<file path="config.mk">
export PLATFORM = asap7
export DESIGN_NAME = i2s_sample_tx
export DESIGN_NICKNAME = d
export VERILOG_FILES = /design/src/rtl/i2s_sample_tx_pkg.sv /design/src/rtl/i2s_sample_tx_sclk_gen.sv /design/src/rtl/wave_counter.sv /design/src/rtl/i2s_sample_tx.sv
export SDC_FILE = /design/constraint.sdc
export NUM_CORES = 1
export LEC_CHECK = 0
export ABC_AREA = 1
export BUFFER_PORTS_ARGS = -buffer_cell BUFx2_ASAP7_75t_R
export CAP_MARGIN = 30
export CORE_MARGIN = 1.5
export CORE_UTILIZATION = 30
export CORNER = TC
export DETAILED_ROUTE_END_ITERATION = 10
export HOLD_SLACK_MARGIN = 8.0
export PLACE_DENSITY = 0.51
export SLEW_MARGIN = 10
export SYNTH_ARGS = -nofsm -noshare
export SYNTH_HDL_FRONTEND = slang
export SYNTH_SLANG_ARGS = --single-unit
</file>
<file path="constraint.sdc">
# times in ps, capacitances in fF
create_clock -name clk_i -period 250 [get_ports clk_i]
set_input_delay 25 -clock clk_i [delete_from_list [all_inputs] [get_ports clk_i]]
set_output_delay 25 -clock clk_i [all_outputs]
set_load 10 [all_outputs]
</file>
<file path="src/rtl/i2s_sample_tx_pkg.sv">
// Shared types and default geometry for the I2S sample transmitter.
// Latency: n/a (declarations only).
// Backpressure: n/a.
package i2s_pkg;

   typedef enum logic {
      IDLE = 1'b0,
      RUN  = 1'b1
   } i2s_state_e;

   localparam int unsigned WIDTH_DEF      = 12;
   localparam int unsigned SLOT_WIDTH_DEF = 16;
   localparam int unsigned SCLK_DIV_DEF   = 2;

   // Counter width for a modulus, never narrower than one bit.
   function automatic int unsigned cnt_w(input int unsigned modulus);
      return (modulus > 1) ? $clog2(modulus) : 1;
   endfunction

endpackage

</file>
<file path="src/rtl/i2s_sample_tx_sclk_gen.sv">
// Bit-clock generator: divides clk into sclk and flags the falling edge.
// Latency: first sclk rise sclk_div_p cycles after run_i goes high.
// Backpressure: none; held low and re-phased whenever run_i is low.
module sclk_gen
   import i2s_pkg::*;
#(
   parameter int unsigned sclk_div_p = SCLK_DIV_DEF
) (
   input  logic clk_i,
   input  logic reset_ni,
   input  logic run_i,
   output logic sclk_o,
   output logic fall_o
);

   logic div_wrap;
   logic sclk_r;

   wave_counter #(
      .max_p (sclk_div_p)
   ) u_div (
      .clk_i    (clk_i),
      .reset_ni (reset_ni),
      .en_i     (run_i),
      .clr_i    (!run_i),
      .wrap_o   (div_wrap)
   );

   // fall_o marks the cycle whose posedge drives sclk 1->0.
   assign fall_o = div_wrap & sclk_r;
   assign sclk_o = sclk_r;

   // Toggle sclk on each divider wrap; starting low makes the first edge rising.
   always_ff @(posedge clk_i) begin
      if (!reset_ni || !run_i) begin
         sclk_r <= 1'b0;
      end else if (div_wrap) begin
         sclk_r <= ~sclk_r;
      end
   end

endmodule

</file>
<file path="src/rtl/wave_counter.sv">
// Free-running modulo counter that pulses wrap on its terminal count.
// Latency: wrap is combinational from the count register.
// Backpressure: none; counts only while enabled, clear wins over enable.
module wave_counter
   import i2s_pkg::*;
#(
   parameter int unsigned max_p = 2
) (
   input  logic clk_i,
   input  logic reset_ni,
   input  logic en_i,
   input  logic clr_i,
   output logic wrap_o
);

   localparam int unsigned cnt_w_lp = cnt_w(max_p);

   logic [cnt_w_lp-1:0] cnt_r;

   assign wrap_o = en_i && (cnt_r == cnt_w_lp'(max_p - 1));

   // Count 0..max_p-1 while enabled, restart from 0 on clear or reset.
   always_ff @(posedge clk_i) begin
      if (!reset_ni || clr_i) begin
         cnt_r <= '0;
      end else if (en_i) begin
         cnt_r <= wrap_o ? '0 : cnt_r + 1'b1;
      end
   end

endmodule

</file>
<file path="src/rtl/i2s_sample_tx.sv">
// I2S transmitter: one-entry sample buffer feeding a mono (L=R) serializer.
// Latency: frame starts the cycle after the first accepted sample; MSB one sclk later.
// Backpressure: ready_o low while the buffer holds a sample not yet loaded into a frame.
module i2s_sample_tx
   import i2s_pkg::*;
#(
   parameter int unsigned width_p      = WIDTH_DEF,
   parameter int unsigned slot_width_p = SLOT_WIDTH_DEF,
   parameter int unsigned sclk_div_p   = SCLK_DIV_DEF
) (
   input  logic               clk_i,
   input  logic               reset_ni,
   input  logic [width_p-1:0] data_i,
   input  logic               valid_i,
   output logic               ready_o,
   output logic               sclk_o,
   output logic               lrclk_o,
   output logic               sdata_o,
   output logic               underrun_o
);

   localparam int unsigned frame_lp = 2 * slot_width_p;
   localparam int unsigned bit_w_lp = cnt_w(frame_lp);
   localparam int unsigned pad_lp   = slot_width_p - width_p;

   i2s_state_e state_r, state_n;

   logic                    rdy_en_r;
   logic                    buf_full_r;
   logic [width_p-1:0]      buf_dat_r;
   logic [width_p-1:0]      cur_r;
   logic [slot_width_p-1:0] shift_r;
   logic [bit_w_lp-1:0]     bit_cnt_r;
   logic [bit_w_lp-1:0]     bit_cnt_nxt;
   logic                    lrclk_r;
   logic                    sdata_r;
   logic                    underrun_r;

   logic                    run;
   logic                    enter;
   logic                    fall;
   logic                    last_bit;
   logic                    mid_bit;
   logic                    frame_start;
   logic                    right_start;
   logic                    accept;
   logic                    load_buf;
   logic [slot_width_p-1:0] img_buf;
   logic [slot_width_p-1:0] img_cur;

   sclk_gen #(
      .sclk_div_p (sclk_div_p)
   ) u_sclk (
      .clk_i    (clk_i),
      .reset_ni (reset_ni),
      .run_i    (run),
      .sclk_o   (sclk_o),
      .fall_o   (fall)
   );

   // Slot images: sample in the MSBs, zero-padded LSBs (no sign extension).
   assign img_buf = slot_width_p'(buf_dat_r) << pad_lp;
   assign img_cur = slot_width_p'(cur_r) << pad_lp;

   assign last_bit    = (bit_cnt_r == bit_w_lp'(frame_lp - 1));
   assign mid_bit     = (bit_cnt_r == bit_w_lp'(slot_width_p - 1));
   assign bit_cnt_nxt = last_bit ? '0 : bit_cnt_r + 1'b1;
   assign frame_start = fall & last_bit;
   assign right_start = fall & mid_bit;

   assign ready_o  = rdy_en_r & ~buf_full_r;
   assign accept   = valid_i & ready_o;
   assign load_buf = enter | (frame_start & buf_full_r);

   assign lrclk_o    = lrclk_r;
   assign sdata_o    = sdata_r;
   assign underrun_o = underrun_r;

   // FSM state register.
   always_ff @(posedge clk_i) begin
      if (!reset_ni) begin
         state_r <= IDLE;
      end else begin
         state_r <= state_n;
      end
   end

   // FSM next state: leave IDLE once a sample is buffered, then stay in RUN.
   always_comb begin
      state_n = state_r;
      case (state_r)
         IDLE:    if (buf_full_r) state_n = RUN;
         RUN:     state_n = RUN;
         default: state_n = IDLE;
      endcase
   end

   // FSM outputs: run enables the bit clock, enter loads the first frame.
   always_comb begin
      run   = 1'b0;
      enter = 1'b0;
      case (state_r)
         IDLE:    enter = buf_full_r;
         RUN:     run   = 1'b1;
         default: ;
      endcase
   end

   // One-entry buffer; an accept takes priority over the clear from a frame load.
   always_ff @(posedge clk_i) begin
      if (!reset_ni) begin
         rdy_en_r   <= 1'b0;
         buf_full_r <= 1'b0;
         buf_dat_r  <= '0;
      end else begin
         rdy_en_r <= 1'b1;
         if (accept) begin
            buf_full_r <= 1'b1;
            buf_dat_r  <= data_i;
         end else if (load_buf) begin
            buf_full_r <= 1'b0;
         end
      end
   end

   // Frame sequencing: bit counter, word select, shift register and held sample.
   always_ff @(posedge clk_i) begin
      if (!reset_ni) begin
         cur_r     <= '0;
         shift_r   <= '0;
         bit_cnt_r <= '0;
         lrclk_r   <= 1'b0;
         sdata_r   <= 1'b0;
      end else if (enter) begin
         cur_r     <= buf_dat_r;
         shift_r   <= img_buf;
         bit_cnt_r <= '0;
         lrclk_r   <= 1'b0;
         sdata_r   <= 1'b0;
      end else if (fall) begin
         bit_cnt_r <= bit_cnt_nxt;
         lrclk_r   <= (bit_cnt_nxt >= bit_w_lp'(slot_width_p));
         // The bit leaving now is the previous slot's LSB at a slot boundary,
         // which produces the one-sclk data delay after the word-select change.
         sdata_r   <= shift_r[slot_width_p-1];
         if (frame_start) begin
            if (buf_full_r) begin
               cur_r   <= buf_dat_r;
               shift_r <= img_buf;
            end else begin
               shift_r <= img_cur;
            end
         end else if (right_start) begin
            shift_r <= img_cur;
         end else begin
            shift_r <= shift_r << 1;
         end
      end
   end

   // Underrun flag: one cycle when a frame starts with nothing buffered.
   always_ff @(posedge clk_i) begin
      if (!reset_ni) begin
         underrun_r <= 1'b0;
      end else begin
         underrun_r <= frame_start & ~buf_full_r;
      end
   end

endmodule

</file>
<file path="asap7_excerpts/config.mk">
# Some lines of asap7/config.mk
# The design's config.mk overrides what is set with ?=.
export DONT_USE_CELLS          = *x1p*_ASAP7* *xp*_ASAP7*
export DONT_USE_CELLS          += SDF* ICG*
export PLACE_DENSITY ?= 0.60
export MIN_ROUTING_LAYER       ?= M2
export MIN_CLK_ROUTING_LAYER   ?= M4
export MAX_ROUTING_LAYER       ?= M7
</file>
<file path="asap7_excerpts/tech.lef">
# Some lines of asap7/lef/asap7_tech_1x_201209.lef
LAYER M2
  TYPE ROUTING ;
  DIRECTION HORIZONTAL ;
  WIDTH 0.018 ;
  PITCH 0.045 0.036 ;
END M2
LAYER M3
  TYPE ROUTING ;
  DIRECTION VERTICAL ;
  PITCH 0.036 ;
  WIDTH 0.018 ;
END M3
LAYER M4
  TYPE ROUTING ;
  DIRECTION HORIZONTAL ;
  PITCH 0.048 ;
  WIDTH 0.024 ;
END M4
LAYER M5
  TYPE ROUTING ;
  DIRECTION VERTICAL ;
  PITCH 0.048 ;
  WIDTH 0.024 ;
END M5
LAYER M6
  TYPE ROUTING ;
  DIRECTION HORIZONTAL ;
  PITCH 0.064 ;
  WIDTH 0.032 ;
END M6
LAYER M7
  TYPE ROUTING ;
  DIRECTION VERTICAL ;
  PITCH 0.064 ;
  WIDTH 0.032 ;
  TYPE ROUTING ;
  DIRECTION VERTICAL ;
END M7
# Some lines of asap7/lef/asap7sc7p5t_28_R_1x_220121a.lef
SITE asap7sc7p5t
  CLASS CORE ;
  SIZE 0.054 BY 0.270 ;
END asap7sc7p5t
</file>
<file path="asap7_excerpts/setRC.tcl">
# Some lines of asap7/setRC.tcl
# kohm/um and fF/um, for estimates until the routed wires are extracted.
set_layer_rc -layer M2 -resistance 4.62311E-02 -capacitance 1.84542E-01
set_layer_rc -layer M3 -resistance 3.63251E-02 -capacitance 1.53955E-01
set_layer_rc -layer M4 -resistance 2.03083E-02 -capacitance 1.89434E-01
set_layer_rc -layer M5 -resistance 1.93005E-02 -capacitance 1.71593E-01
set_layer_rc -layer M6 -resistance 1.18619E-02 -capacitance 1.76146E-01
set_layer_rc -layer M7 -resistance 1.25311E-02 -capacitance 1.47030E-01
set_wire_rc -signal -resistance 3.23151E-02 -capacitance 1.73323E-01
set_wire_rc -clock -resistance 5.13971E-02 -capacitance 1.44549E-01
</file>
<file path="asap7_excerpts/cells.lib">
/* Parts of the Liberty data used for synthesis and timing (excerpt, values as in the source). It
   holds, for a selection of cell families, the type with the most total area after synthesis of run
   1. It also covers part of the worst setup path after synthesis of run 1. Some of that path's arcs
   have their delay table, with only the index points near the path's slews and loads. All files
   have the units and conditions of the first. Other cells, attributes and tables are omitted. */
/* asap7/lib/NLDM/asap7sc7p5t_AO_RVT_TT_nldm_211120.lib.gz */
library (asap7sc7p5t_AO_RVT_TT_nldm_211120) {
  delay_model : table_lookup;
  capacitive_load_unit (1,ff);
  leakage_power_unit : "1pW";
  time_unit : "1ps";
  voltage_unit : "1V";
  input_threshold_pct_fall : 50;
  input_threshold_pct_rise : 50;
  nom_temperature : 25;
  nom_voltage : 0.7;
  output_threshold_pct_fall : 50;
  output_threshold_pct_rise : 50;
  slew_lower_threshold_pct_fall : 10;
  slew_lower_threshold_pct_rise : 10;
  slew_upper_threshold_pct_fall : 90;
  slew_upper_threshold_pct_rise : 90;
  operating_conditions (PVT_0P7V_25C) {
    process : 1;
    temperature : 25;
    voltage : 0.7;
  }
  cell (AO21x1_ASAP7_75t_R) {
    area : 0.08748;
    leakage_power () {
      value : 121.333;
    }
    pin (Y) {
      direction : output;
      function : "(A1 * A2) + (B)";
    }
    pin (A1) {
      direction : input;
      capacitance : 0.556025;
    }
    pin (A2) {
      direction : input;
      capacitance : 0.57002;
    }
    pin (B) {
      direction : input;
      capacitance : 0.570737;
    }
  }
}
/* asap7/lib/NLDM/asap7sc7p5t_INVBUF_RVT_TT_nldm_220122.lib.gz */
library (asap7sc7p5t_INVBUF_RVT_TT_nldm_211120) {
  lu_table_template (delay_template_7x7_x1) {
    variable_1 : input_net_transition;
    variable_2 : total_output_net_capacitance;
  }
  cell (BUFx4f_ASAP7_75t_R) {
    area : 0.11664;
    pin (Y) {
      direction : output;
      function : "A";
      timing () {
        related_pin : "A";
        timing_sense : positive_unate;
        timing_type : combinational;
        cell_fall (delay_template_7x7_x1) {
          index_1 ("10, 20");
          index_2 ("2.88, 5.76, 11.52");
          values ( \
            "19.3682, 22.2991, 27.5197", \
            "22.941, 25.9408, 31.1485" \
          );
        }
      }
    }
    pin (A) {
      direction : input;
      capacitance : 1.00419;
    }
  }
  cell (INVx2_ASAP7_75t_R) {
    area : 0.05832;
    pin (Y) {
      direction : output;
      function : "!A";
      timing () {
        related_pin : "A";
        timing_sense : negative_unate;
        timing_type : combinational;
        cell_rise (delay_template_7x7_x1) {
          index_1 ("10, 20, 40");
          index_2 ("5.76, 11.52");
          values ( \
            "16.9408, 28.3718", \
            "20.7805, 32.1129", \
            "27.8112, 39.6002" \
          );
        }
      }
    }
    pin (A) {
      direction : input;
      capacitance : 1.19281;
    }
  }
}
/* asap7/lib/NLDM/asap7sc7p5t_OA_RVT_TT_nldm_211120.lib.gz */
library (asap7sc7p5t_OA_RVT_TT_nldm_211120) {
  cell (OAI21x1_ASAP7_75t_R) {
    area : 0.11664;
    leakage_power () {
      value : 140.085;
    }
    pin (Y) {
      direction : output;
      function : "(!A1 * !A2) + (!B)";
    }
    pin (A1) {
      direction : input;
      capacitance : 1.1124;
    }
    pin (A2) {
      direction : input;
      capacitance : 0.952497;
    }
    pin (B) {
      direction : input;
      capacitance : 1.25069;
    }
  }
}
/* asap7/lib/NLDM/asap7sc7p5t_SEQ_RVT_TT_nldm_220123.lib */
library (asap7sc7p5t_SEQ_RVT_TT_nldm_220123) {
  lu_table_template (delay_template_7x7) {
    variable_1 : input_net_transition;
    variable_2 : total_output_net_capacitance;
  }
  cell (DFFHQNx1_ASAP7_75t_R) {
    area : 0.2916;
    leakage_power () {
      value : 229.737;
    }
    pin (QN) {
      direction : output;
      function : "IQN";
      timing () {
        related_pin : "CLK";
        timing_sense : non_unate;
        timing_type : rising_edge;
        cell_fall (delay_template_7x7) {
          index_1 ("5, 10");
          index_2 ("1.44, 2.88, 5.76, 11.52");
          values ( \
            "50.6291, 58.9449, 71.3712, 92.0028", \
            "52.3665, 60.6831, 73.1098, 93.7363" \
          );
        }
      }
    }
    pin (CLK) {
      direction : input;
      capacitance : 0.474736;
    }
    pin (D) {
      direction : input;
      capacitance : 0.558822;
    }
    ff (IQN,IQNN) {
      clocked_on : "CLK";
      next_state : "!D";
    }
  }
}
/* asap7/lib/NLDM/asap7sc7p5t_SIMPLE_RVT_TT_nldm_211120.lib.gz */
library (asap7sc7p5t_SIMPLE_RVT_TT_nldm_211120) {
  lu_table_template (delay_template_7x7_x1) {
    variable_1 : input_net_transition;
    variable_2 : total_output_net_capacitance;
  }
  cell (AND2x2_ASAP7_75t_R) {
    area : 0.08748;
    pin (Y) {
      direction : output;
      function : "(A * B)";
      timing () {
        related_pin : "B";
        timing_sense : positive_unate;
        timing_type : combinational;
        cell_rise (delay_template_7x7_x1) {
          index_1 ("5, 10");
          index_2 ("1.44, 2.88");
          values ( \
            "19.3874, 22.9997", \
            "21.042, 24.6474" \
          );
        }
      }
    }
    pin (A) {
      direction : input;
      capacitance : 0.483326;
    }
    pin (B) {
      direction : input;
      capacitance : 0.526322;
    }
  }
  cell (NAND3x1_ASAP7_75t_R) {
    area : 0.16038;
    leakage_power () {
      value : 116.986;
    }
    pin (Y) {
      direction : output;
      function : "(!A) + (!B) + (!C)";
    }
    pin (A) {
      direction : input;
      capacitance : 1.29358;
    }
    pin (B) {
      direction : input;
      capacitance : 1.26033;
    }
    pin (C) {
      direction : input;
      capacitance : 1.208;
    }
  }
  cell (NOR2x1_ASAP7_75t_R) {
    area : 0.08748;
    pin (Y) {
      direction : output;
      function : "(!A * !B)";
      timing () {
        related_pin : "B";
        timing_sense : negative_unate;
        timing_type : combinational;
        cell_rise (delay_template_7x7_x1) {
          index_1 ("10, 20, 40");
          index_2 ("0.72, 1.44");
          values ( \
            "9.71345, 12.7294", \
            "12.2779, 15.8252", \
            "15.6756, 20.4139" \
          );
        }
      }
    }
    pin (A) {
      direction : input;
      capacitance : 1.00136;
    }
    pin (B) {
      direction : input;
      capacitance : 1.01718;
    }
  }
}
</file>
* Use of the excerpt's cells after synthesis of run 1
** Instances and area
- DFFHQNx1 :: count 48, area 13.997 sq um
- NAND3x1 :: count 25, area 4.010 sq um
- AO21x1 :: count 28, area 2.449 sq um
- OAI21x1 :: count 13, area 1.516 sq um
- NOR2x1 :: count 17, area 1.487 sq um
- AND2x2 :: count 15, area 1.312 sq um
- BUFx4f :: count 4, area 0.467 sq um
- INVx2 :: count 4, area 0.233 sq um
- types not in the excerpt (17) :: count 120, area 10.745 sq um
- all cells :: count 274, area 36.217 sq um

* Slew, load and delay along the worst setup path after synthesis of run 1
OpenSTA, ideal clock, no wires.
** Launch
- Kind :: reg2reg
- Clock arrival at the launching flip-flop :: 0.0 ps
** Arc by arc
- DFFHQNx1 :: timing arc CLK->QN, transitions rise->fall, input transition 0.0 ps, fanout 2, load capacitance 3.12 fF, arc delay 58.3 ps, output arrival 58.3 ps
- INVx2 :: timing arc A->Y, transitions fall->rise, input transition 36.5 ps, fanout 7, load capacitance 6.45 fF, arc delay 28.0 ps, output arrival 86.2 ps
- NOR2x1 :: timing arc B->Y, transitions rise->fall, input transition 35.1 ps, fanout 2, load capacitance 10.99 fF, arc delay 51.6 ps, output arrival 137.9 ps
- AND2x4 :: timing arc B->Y, transitions fall->fall, input transition 79.0 ps, fanout 7, load capacitance 6.61 fF, arc delay 42.7 ps, output arrival 180.6 ps
- BUFx4f :: timing arc A->Y, transitions fall->fall, input transition 18.2 ps, fanout 10, load capacitance 8.79 fF, arc delay 28.0 ps, output arrival 208.6 ps
- NOR2x1 :: timing arc B->Y, transitions fall->rise, input transition 19.4 ps, fanout 1, load capacitance 0.56 fF, arc delay 11.4 ps, output arrival 219.9 ps
- AO21x1 :: timing arc B->Y, transitions rise->rise, input transition 13.6 ps, fanout 1, load capacitance 0.53 fF, arc delay 15.7 ps, output arrival 235.7 ps
- AND2x2 :: timing arc B->Y, transitions rise->rise, input transition 9.9 ps, fanout 1, load capacitance 0.56 fF, arc delay 18.8 ps, output arrival 254.5 ps
** End of the path
- Arrival :: 254.5 ps
- Data required time :: 232.8 ps
- Slack :: -21.6 ps

==> flow_summary_export.csv, run 1 <==
group,metric,value,unit
logic_synthesis,netlist_area,36.2,um2
drt,drc,0,
logic_synthesis,ys_seq_area_share,38.6,%
worst_setup_path,worstPathMaxFanout,4,
floorplanning,initial_utilization,30.6,%
logic_synthesis,synth_commonest_cells,"DFFHQNx1 (48), INVx1 (31), NAND2x1 (30), AO21x1 (28), NAND3x1 (25)",
logic_synthesis,yosysUniqueCellTypes,25,
hold_path,min_path_type,"in -> reg",
sta,fmax,4150,MHz
final_layout,area_delta_synth_final,19.9,%
floorplanning,boundaryPins,20,
logic_synthesis,synth_cells,274,
clock_network,clk_latency,58,ps
sta,finalCriticalPeriod,241,ps
final_layout,final_cells,405,
clock_network,cts_max_path_buffers,2,
final_layout,drive_gt1_share,32.9,%
logic_synthesis,synth_most_common_cell,"DFFHQNx1",
place,gp_congestion,0.509,
pwr,ir_drop,3.04,mV
logic_synthesis,synth-main-ff-cell,"DFFHQNx1",
floorplanning,core-area,118,um2
sta,relSlewSlack,77.3,%
drt,num_vias,2371,
drt,drtAntennaViolNets,0,
hold_path,hold_depth,4,
floorplanning,die_w,14.0,um
logic_synthesis,synthArstFlopShare,0,%
floorplanning,num_rows,40,
logic_synthesis,synth.top_cell.area_share,38.6,%
clock_network,clock_sinks,48,
flow_run,maxCapViolations,0,
sta,fin_skew,4.25,ps
clock_network,clk_pin_slew,27,ps
outcome,status,"complete, no violations",
drt,avgRoutedWirePerCell,1.64,um
place,dpl.hpwl,486,um
sta,hold_viol_final,0,
logic_synthesis,ys_ff_latch,48,
global_route,grt_max_degree,30,
worst_setup_path,reg2regPathDepth,7,
drt,dr.pass1.iters,3,
pwr,powerDensity,10400,nW/um2
sta,finalCritPeriodShare,96.4,%
logic_synthesis,synth.area.top_cells,"DFFHQNx1 (39%), NAND3x1 (11%), NAND2x1 (7.2%)",
sta,setup_tns,0,ps
global_route,grt_pass1_vias,2300,
clock_network,htreeDepth,2,
worst_setup_path,startpoint_type,"flop",
clock_network,cts-root-buf,"BUFx4",
sta,worst_pin_slew,72.5,ps
drt,wl,663,um
final_layout,nets,339,
worst_setup_path,worstSetupPathType,"reg -> reg",
floorplanning,die-area,196,um2
clock_network,postCtsSetupBuffers,0,
sta,setup_viol_count_final,0,
pwr,fin_total_pwr,0.454,mW
worst_setup_path,setup.worst_path.end_class,"flop",
logic_synthesis,synth_warnings,1,
logic_synthesis,yosys.area.top_type,"DFFHQNx1",
clock_network,cts_buffers,5,
global_route,grt_first_pass_wirelength,1.10,mm
place,dp_cells,385,
final_layout,nFillCells,596,
final_layout,antennaDiodeCount,0,
sta,rsz0062_at_grt,"yes",
drt,initialDrtViolationCount,23,
drt,vias_per_cell,5.85,
logic_synthesis,syn_avg_cell_area,0.132,um2
logic_synthesis,syn-num-nets,289,
place,numPortBuffers,19,
sta,final_max_slew_viol_count,0,
worst_setup_path,critPathArrivalTime,290,ps
floorplanning,die_h,14.0,um
worst_setup_path,critPathRequiredTime,299,ps
global_route,track_usage,4.32,%
pwr,power.leakage,39.6,nW
clock_network,cts_tree,"built",
global_route,overflow,0,
through the flow:
step	worst slack (ps)	hold WS (ps)	utilization [%]	instance area, um2
global placement	5.00	65.4	35.2	41.7
floorplan	-0.261	14.4	-	36.4
finish	9.11	13.4	36.7	43.4
CTS	5.90	11.9	36.6	43.4
detailed placement	3.87	65.4	35.2	41.7
global route	-1.56	11.5	36.7	43.4
where the power goes:
part,switching (mW),internal [mW],total (mW)
clock network,0.0725,0.0516,0.124
logic,0.0437,0.0375,0.0812
registers,0.00785,0.240,0.248
logic make-up (layout without fill, tap and decap cells):
logic type | Yosys count | count (layout) | share of synthesized area [%]
buffers and inverters | 48 | 99 | 7.57
flip-flops | 48 | 48 | 38.6
AND/OR/NAND/NOR | 107 | 107 | 32.8
AO/OA/AOI/OAI | 71 | 71 | 21.0
final cells by class:
class                   count  area, um2  area share, %
inverters                  35       1.62           3.73
multi-input cells         178       19.7           45.4
flip-flops and latches     48       14.0           32.2
clock buffers               8      0.773           1.78
well taps                  80       2.33           5.37
repair buffers             56       4.97           11.5
timing repair:
action,4_1_cts,5_1_grt
hold buffers,12,0
endpoints found under the hold margin,12,0
endpoints found under the setup margin,0,4
gates resized for setup,0,1
layout by cell type (no fill, tap or decap):
cell type / count
AND2x2: 15
AND2x4: 2
AND3x1: 9
AO21x1: 28
AOI211x1: 1
AOI21x1: 14
AOI22x1: 3
BUFx2: 33
BUFx3: 16
BUFx4: 5
BUFx4f: 1
BUFx6f: 9
DFFHQNx1: 48
INVx1: 30
INVx2: 4
INVx3: 1
NAND2x1: 29
NAND2x2: 3
NAND3x1: 24
NAND3x2: 2
NOR2x1: 16
NOR2x2: 4
NOR3x1: 1
OA211x2: 11
OA21x2: 1
OAI21x1: 13
OR3x1: 1
OR4x1: 1
state kept, by name, summed over array words and instances (netlist names):
signal              count
rdy_en_r                1
buf_full_r              1
shift_r                12
u_sclk.u_div.cnt_r      1
buf_dat_r              12
u_sclk.sclk_o           1
state_r                 1
sdata_o                 1
underrun_o              1
cur_r                  12
bit_cnt_r               5
path summary, 6_finish.rpt:
path	startpoint	endpoint	slack [ps]
max	state_r	bit_cnt_r[1]	9
min	data_i[0]	buf_dat_r[0]	13
max reg2reg	state_r	bit_cnt_r[1]	9
min reg2reg	bit_cnt_r[3]	bit_cnt_r[3]	65
layer usage:
layer / part of all wire [%] / track usage, % / routed length, um
M7: 0 / 0 / 0
M6: 0 / 0 / 0
M5: 2.3 / 1.31 / 15
M4: 4.2 / 1.23 / 28
M3: 48 / 8.50 / 315
M2: 46 / 9.95 / 303
worst max-delay path, stage by stage, from the launching register on:
cell and delay, ps:
DFFHQNx1 72, NOR2x2 23, BUFx6f 23, NAND2x1 20
INVx1 24, BUFx3 27, NAND2x1 15, AND3x1 27
(Power assumes the default switching activity.)
==> inputs of run 2 (changes only) <==
Settings changed: CORE_ASPECT_RATIO set to 1.75.
==> run 2 against run 1 <==
Global-route usage up 0.13 points. Total power up 11%. Die area up 1.3%. Core utilization up 1.0 points. Largest power group unchanged.
==> flow_summary_export.csv, run 2 (synthesis results as in run 1) <==
group,metric,value,unit
pwr,ir_drop,3.22,mV
sta,rsz0062_at_grt,"yes",
worst_setup_path,startpoint_type,"flop",
place,gp_congestion,0.491,
floorplanning,num_rows,53,
floorplanning,initial_utilization,30.6,%
global_route,grt_first_pass_wirelength,1.11,mm
clock_network,cts_buffers,5,
worst_setup_path,critPathRequiredTime,297,ps
drt,top_layer_used,"M5",
worst_setup_path,max_stage_delay,75,ps
floorplanning,die_h,17.5,um
final_layout,nFillCells,612,
drt,m2_length,248,um
clock_network,cts-root-buf,"BUFx4",
sta,relSlewSlack,79.5,%
place,dp_cells,408,
final_layout,drive_gt1_share,33.4,%
clock_network,clk_latency,59,ps
final_layout,stdcell_area,44.6,um2
sta,fmax,4030,MHz
floorplanning,die_w,11.3,um
sta,worst_pin_slew,65.7,ps
clock_network,cts_max_path_buffers,2,
drt,wl_m3,370,um
place,dpl_cell_area,42.1,um2
floorplanning,die-area,198,um2
final_layout,mostFrequentLayoutCells,"DFFHQNx1 (48), BUFx2 (31), NAND2x1 (29), INVx1 (28), AO21x1 (28)",
worst_setup_path,crit_chain,"NOR2x2 -> NAND3x2 -> OAI21x1 -> BUFx6f -> NAND3x1 -> OA211x2",
final_layout,final_cells,429,
global_route,track_usage,4.45,%
pwr,power.leakage,40.3,nW
final_layout,area_delta_synth_final,23.1,%
clock_network,clk_pin_slew,29,ps
drt,avgRoutedWirePerCell,1.57,um
drt,drc,0,
global_route,grt_pass1_vias,2375,
place,numPortBuffers,19,
sta,fin_skew,3.87,ps
final_layout,nets,337,
worst_setup_path,critPathArrivalTime,296,ps
worst_setup_path,worstSetupPathType,"reg -> reg",
drt,dr.pass1.iters,2,
drt,initialDrtViolationCount,72,
clock_network,cts_tree,"built",
drt,routed-wl-m4,31,um
worst_setup_path,slowest_stage,"DFFHQNx1",
clock_network,htreeDepth,2,
sta,finalCriticalPeriod,248,ps
pwr,powerDensity,11300,nW/um2
sta,finalCritPeriodShare,99.3,%
floorplanning,core-area,118,um2
worst_setup_path,setup.worst_path.end_class,"flop",
final_layout,post-route-util,37.7,%
hold_path,min_path_type,"in -> reg",
sta,fin_hold_ws,12.3,ps
final_layout,antennaDiodeCount,0,
drt,wl,673,um
final_layout,reg_top3,"buf_dat_r: 12 flops, cur_r: 12 flops, shift_r: 12 flops",
place,dpl.hpwl,505,um
drt,vias_per_cell,5.42,
sta,final_max_slew_viol_count,0,
clock_network,clock_sinks,48,
sta,hold_viol_final,0,
sta,setup_viol_count_final,0,
final_layout,final_common_cell,"DFFHQNx1",
outcome,status,"complete, no violations",
global_route,grt_max_degree,30,
floorplanning,boundaryPins,20,
flow_run,maxCapViolations,0,
worst_setup_path,worstPathMaxFanout,10,
drt,drtAntennaViolNets,0,
global_route,overflow,0,
drt,num_vias,2326,
==> run 2: cell types whose count changed in the layout (fill, tap and decap cells not counted), sizes merged <==
cell and delta:
INV +1, BUF -3
==> run 2: power breakdown <==
group / switching, mW / total [mW] / internal (mW)
Sequential: 0.00815 / 0.249 / 0.240
Clock: 0.0796 / 0.174 / 0.0945
Combinational: 0.0440 / 0.0806 / 0.0366
==> run 2: path summary, 6_finish.rpt <==
check	startpoint	endpoint	slack, ps	depth (start not counted)
min reg2reg	shift_r[14]	shift_r[14]	66	2
max reg2reg	state_r	cur_r[2]	2	6
min	data_i[0]	buf_dat_r[0]	12	4
max	state_r	cur_r[2]	2	6
==> run 2: worst max-delay path, delay by kind of cell, from the launching register on <==
family                 cells  cell delay [ps]
AND/OR/NAND/NOR            3               77
flip-flops                 1               75
buffers and inverters      1               28
AO/OA/AOI/OAI              2               50
==> run 2: what timing repair did <==
item	4_1_cts	5_1_grt
hold buffers	12	0
gates resized for setup	1	7
setup buffers	0	1
endpoints found under the setup margin	8	25
hold endpoints to repair	12	0
pin swaps	2	1
==> run 2: final cells by class <==
cell class	instances	area (um2)	share of cell area, %
Tap cell	106	3.09	6.93
Inverter	35	1.68	3.76
Clock inverter	1	0.0729	0.164
Timing Repair Buffer	54	4.74	10.6
Clock buffer	7	1.15	2.58
Sequential cell	48	14.0	31.4
Multi-Input combinational cell	178	19.8	44.5
==> run 2: layer usage <==
layer	vias to the layer above	GRT usage (%)
M3	62	9.84
M6	0	0
M2	1256	8.79
M5	0	1.68
M1	992	-
M7	-	0
M4	16	1.13
==> run 2: stage by stage <==
| stage | TNS [ps] | setup slack, ps | power (mW) |
|---|---|---|---|
| after CTS | 0 | 2.08 | 0.506 |
| after floorplan | -0.261 | -0.261 | 0.321 |
| after detailed placement | -2.25 | -0.769 | 0.336 |
| after global routing | -92.7 | -7.95 | 0.517 |
| after global placement | -1.30 | -0.960 | 0.336 |
| final | 0 | 1.68 | 0.503 |
==> inputs of run 3 (changes only) <==
Settings changed: REMOVE_ABC_BUFFERS set to 1.
==> run 3 against run 2 <==
Clock power is essentially flat. Global-route usage is essentially flat. Combinational power grew 2%. Cell count grew 2.1%. Critical path type unchanged. Largest cell class unchanged.
==> flow_summary_export.csv, run 3 (synthesis results as in run 1) <==
group,metric,value,unit
sta,fin_skew,3.91,ps
final_layout,antennaDiodeCount,0,
worst_setup_path,critPathArrivalTime,307,ps
pwr,powerDensity,11100,nW/um2
pwr,fin_total_pwr,0.503,mW
outcome,status,"complete, no violations",
worst_setup_path,max_stage_delay,72,ps
sta,fmax,4000,MHz
sta,finalCritPeriodShare,99.9,%
final_layout,mostFrequentLayoutCells,"DFFHQNx1 (48), BUFx2 (32), INVx1 (31), NAND2x1 (30), AO21x1 (28)",
sta,hold_viol_final,0,
clock_network,cts_tree,"built",
floorplanning,core-area,118,um2
floorplanning,die_w,11.3,um
worst_setup_path,slowest_stage,"DFFHQNx1",
clock_network,clk_latency,60,ps
worst_setup_path,r2r_start,"state_r",
drt,drtAntennaViolNets,0,
global_route,grt_first_pass_wirelength,1.12,mm
pwr,ir_drop,3.34,mV
flow_run,maxCapViolations,0,
worst_setup_path,critPathRequiredTime,307,ps
clock_network,cts_buffers,5,
final_layout,final_common_cell,"DFFHQNx1",
floorplanning,die_h,17.5,um
sta,final_max_slew_viol_count,0,
sta,relSlewSlack,76.2,%
clock_network,cts_max_path_buffers,2,
final_layout,stdcell_area,45.2,um2
worst_setup_path,cp_common_cell,"NAND2x1",
worst_setup_path,startpoint,"state_r",
place,dpl_cell_area,42.3,um2
global_route,track_usage,4.50,%
worst_setup_path,worstPathMaxFanout,4,
sta,setup_viol_count_final,0,
drt,num_vias,2385,
drt,drc,0,
final_layout,nets,346,
sta,worst_pin_slew,76.3,ps
global_route,grt_pass1_vias,2388,
place,numPortBuffers,19,
clock_network,cts-root-buf,"BUFx4",
sta,finalCriticalPeriod,250,ps
sta,rsz0062_at_grt,"yes",
clock_network,clock_sinks,48,
clock_network,clk_pin_slew,29,ps
worst_setup_path,setup.worst_path.end_class,"flop",
hold_path,min_from,"data_i[7]",
pwr,power.leakage,41.8,nW
place,dpl.hpwl,506,um
drt,vias_per_cell,5.45,
final_layout,final_cells,438,
floorplanning,initial_utilization,30.6,%
global_route,grt_max_degree,30,
hold_path,min_path_type,"in -> reg",
worst_setup_path,startpoint_type,"flop",
place,gp_congestion,0.517,
place,dp_cells,411,
floorplanning,num_rows,53,
drt,dr.pass1.iters,3,
drt,wl,697,um
worst_setup_path,worstSetupPathType,"reg -> reg",
final_layout,area_delta_synth_final,24.8,%
global_route,overflow,0,
final_layout,reg_top3,"buf_dat_r: 12 flops, cur_r: 12 flops, shift_r: 12 flops",
drt,avgRoutedWirePerCell,1.59,um
clock_network,htreeDepth,2,
drt,initialDrtViolationCount,55,
floorplanning,boundaryPins,20,
final_layout,drive_gt1_share,33.1,%
floorplanning,die-area,198,um2
worst_setup_path,crit_chain,"NOR2x2 -> BUFx3 -> NAND2x1 -> INVx1 -> NAND2x1 -> AOI22x1 -> OAI21x1 -> AOI21x1",
-- run 3: cell type report --
| class | count | area, um2 |
|---|---|---|
| Multi-Input combinational cell | 179 | 19.7 |
| Fill cell | 594 | 73.0 |
| Clock buffer | 7 | 1.15 |
| Inverter | 35 | 1.59 |
| Clock inverter | 1 | 0.0729 |
| Tap cell | 106 | 3.09 |
| Sequential cell | 48 | 14.0 |
| Timing Repair Buffer | 62 | 5.60 |
-- run 3: worst paths after layout --
check	endpoint	slack (ps)	depth (start not counted)
setup / recovery	shift_r[12]	0.2	8
hold / removal	buf_dat_r[7]	14	4
setup reg to reg	shift_r[12]	0.2	8
hold reg to reg	shift_r[9]	66	2
-- run 3: where the power goes --
part | leakage [nW] | switching [mW] | internal [mW] | total [mW]
clock network | 1.70 | 0.0791 | 0.0945 | 0.174
registers | 10.6 | 0.00749 | 0.240 | 0.248
logic | 29.4 | 0.0446 | 0.0374 | 0.0821
-- run 3: repair_timing --
item                                   4_1_cts  5_1_grt
setup buffers                                0        4
endpoints found under the hold margin       12        1
hold buffers                                12        1
setup endpoints to repair                    0       14
gates resized for setup                      0        6
-- run 3: routing by layer --
metal  track usage (%)  routed length [um]  vias up
M1                   -                   -     1012
M2                8.61                 255     1303
M3                10.2                 391       54
M4               0.969                  24       16
M5                1.91                  26        0
M6                   0                   0        0
M7                   0                   0        -
-- run 3: critical path, delay by kind of cell (launching register included) --
family / cells / cell delay [ps]
compound gates: 3 / 52
buf+inv: 2 / 43
flops: 1 / 72
simple gates: 3 / 78
-- run 3: through the flow --
step	utilization, %	hold WS, ps	setup WS, ps	TNS (ps)
after floorplan	-	14.4	-59.6	-1443
after global placement	35.7	66.0	5.79	0
after detailed placement	35.7	65.8	5.56	0
after CTS	37.5	8.75	4.26	0
after global routing	38.2	12.2	-7.48	-73.1
final	38.2	14.4	0.175	0
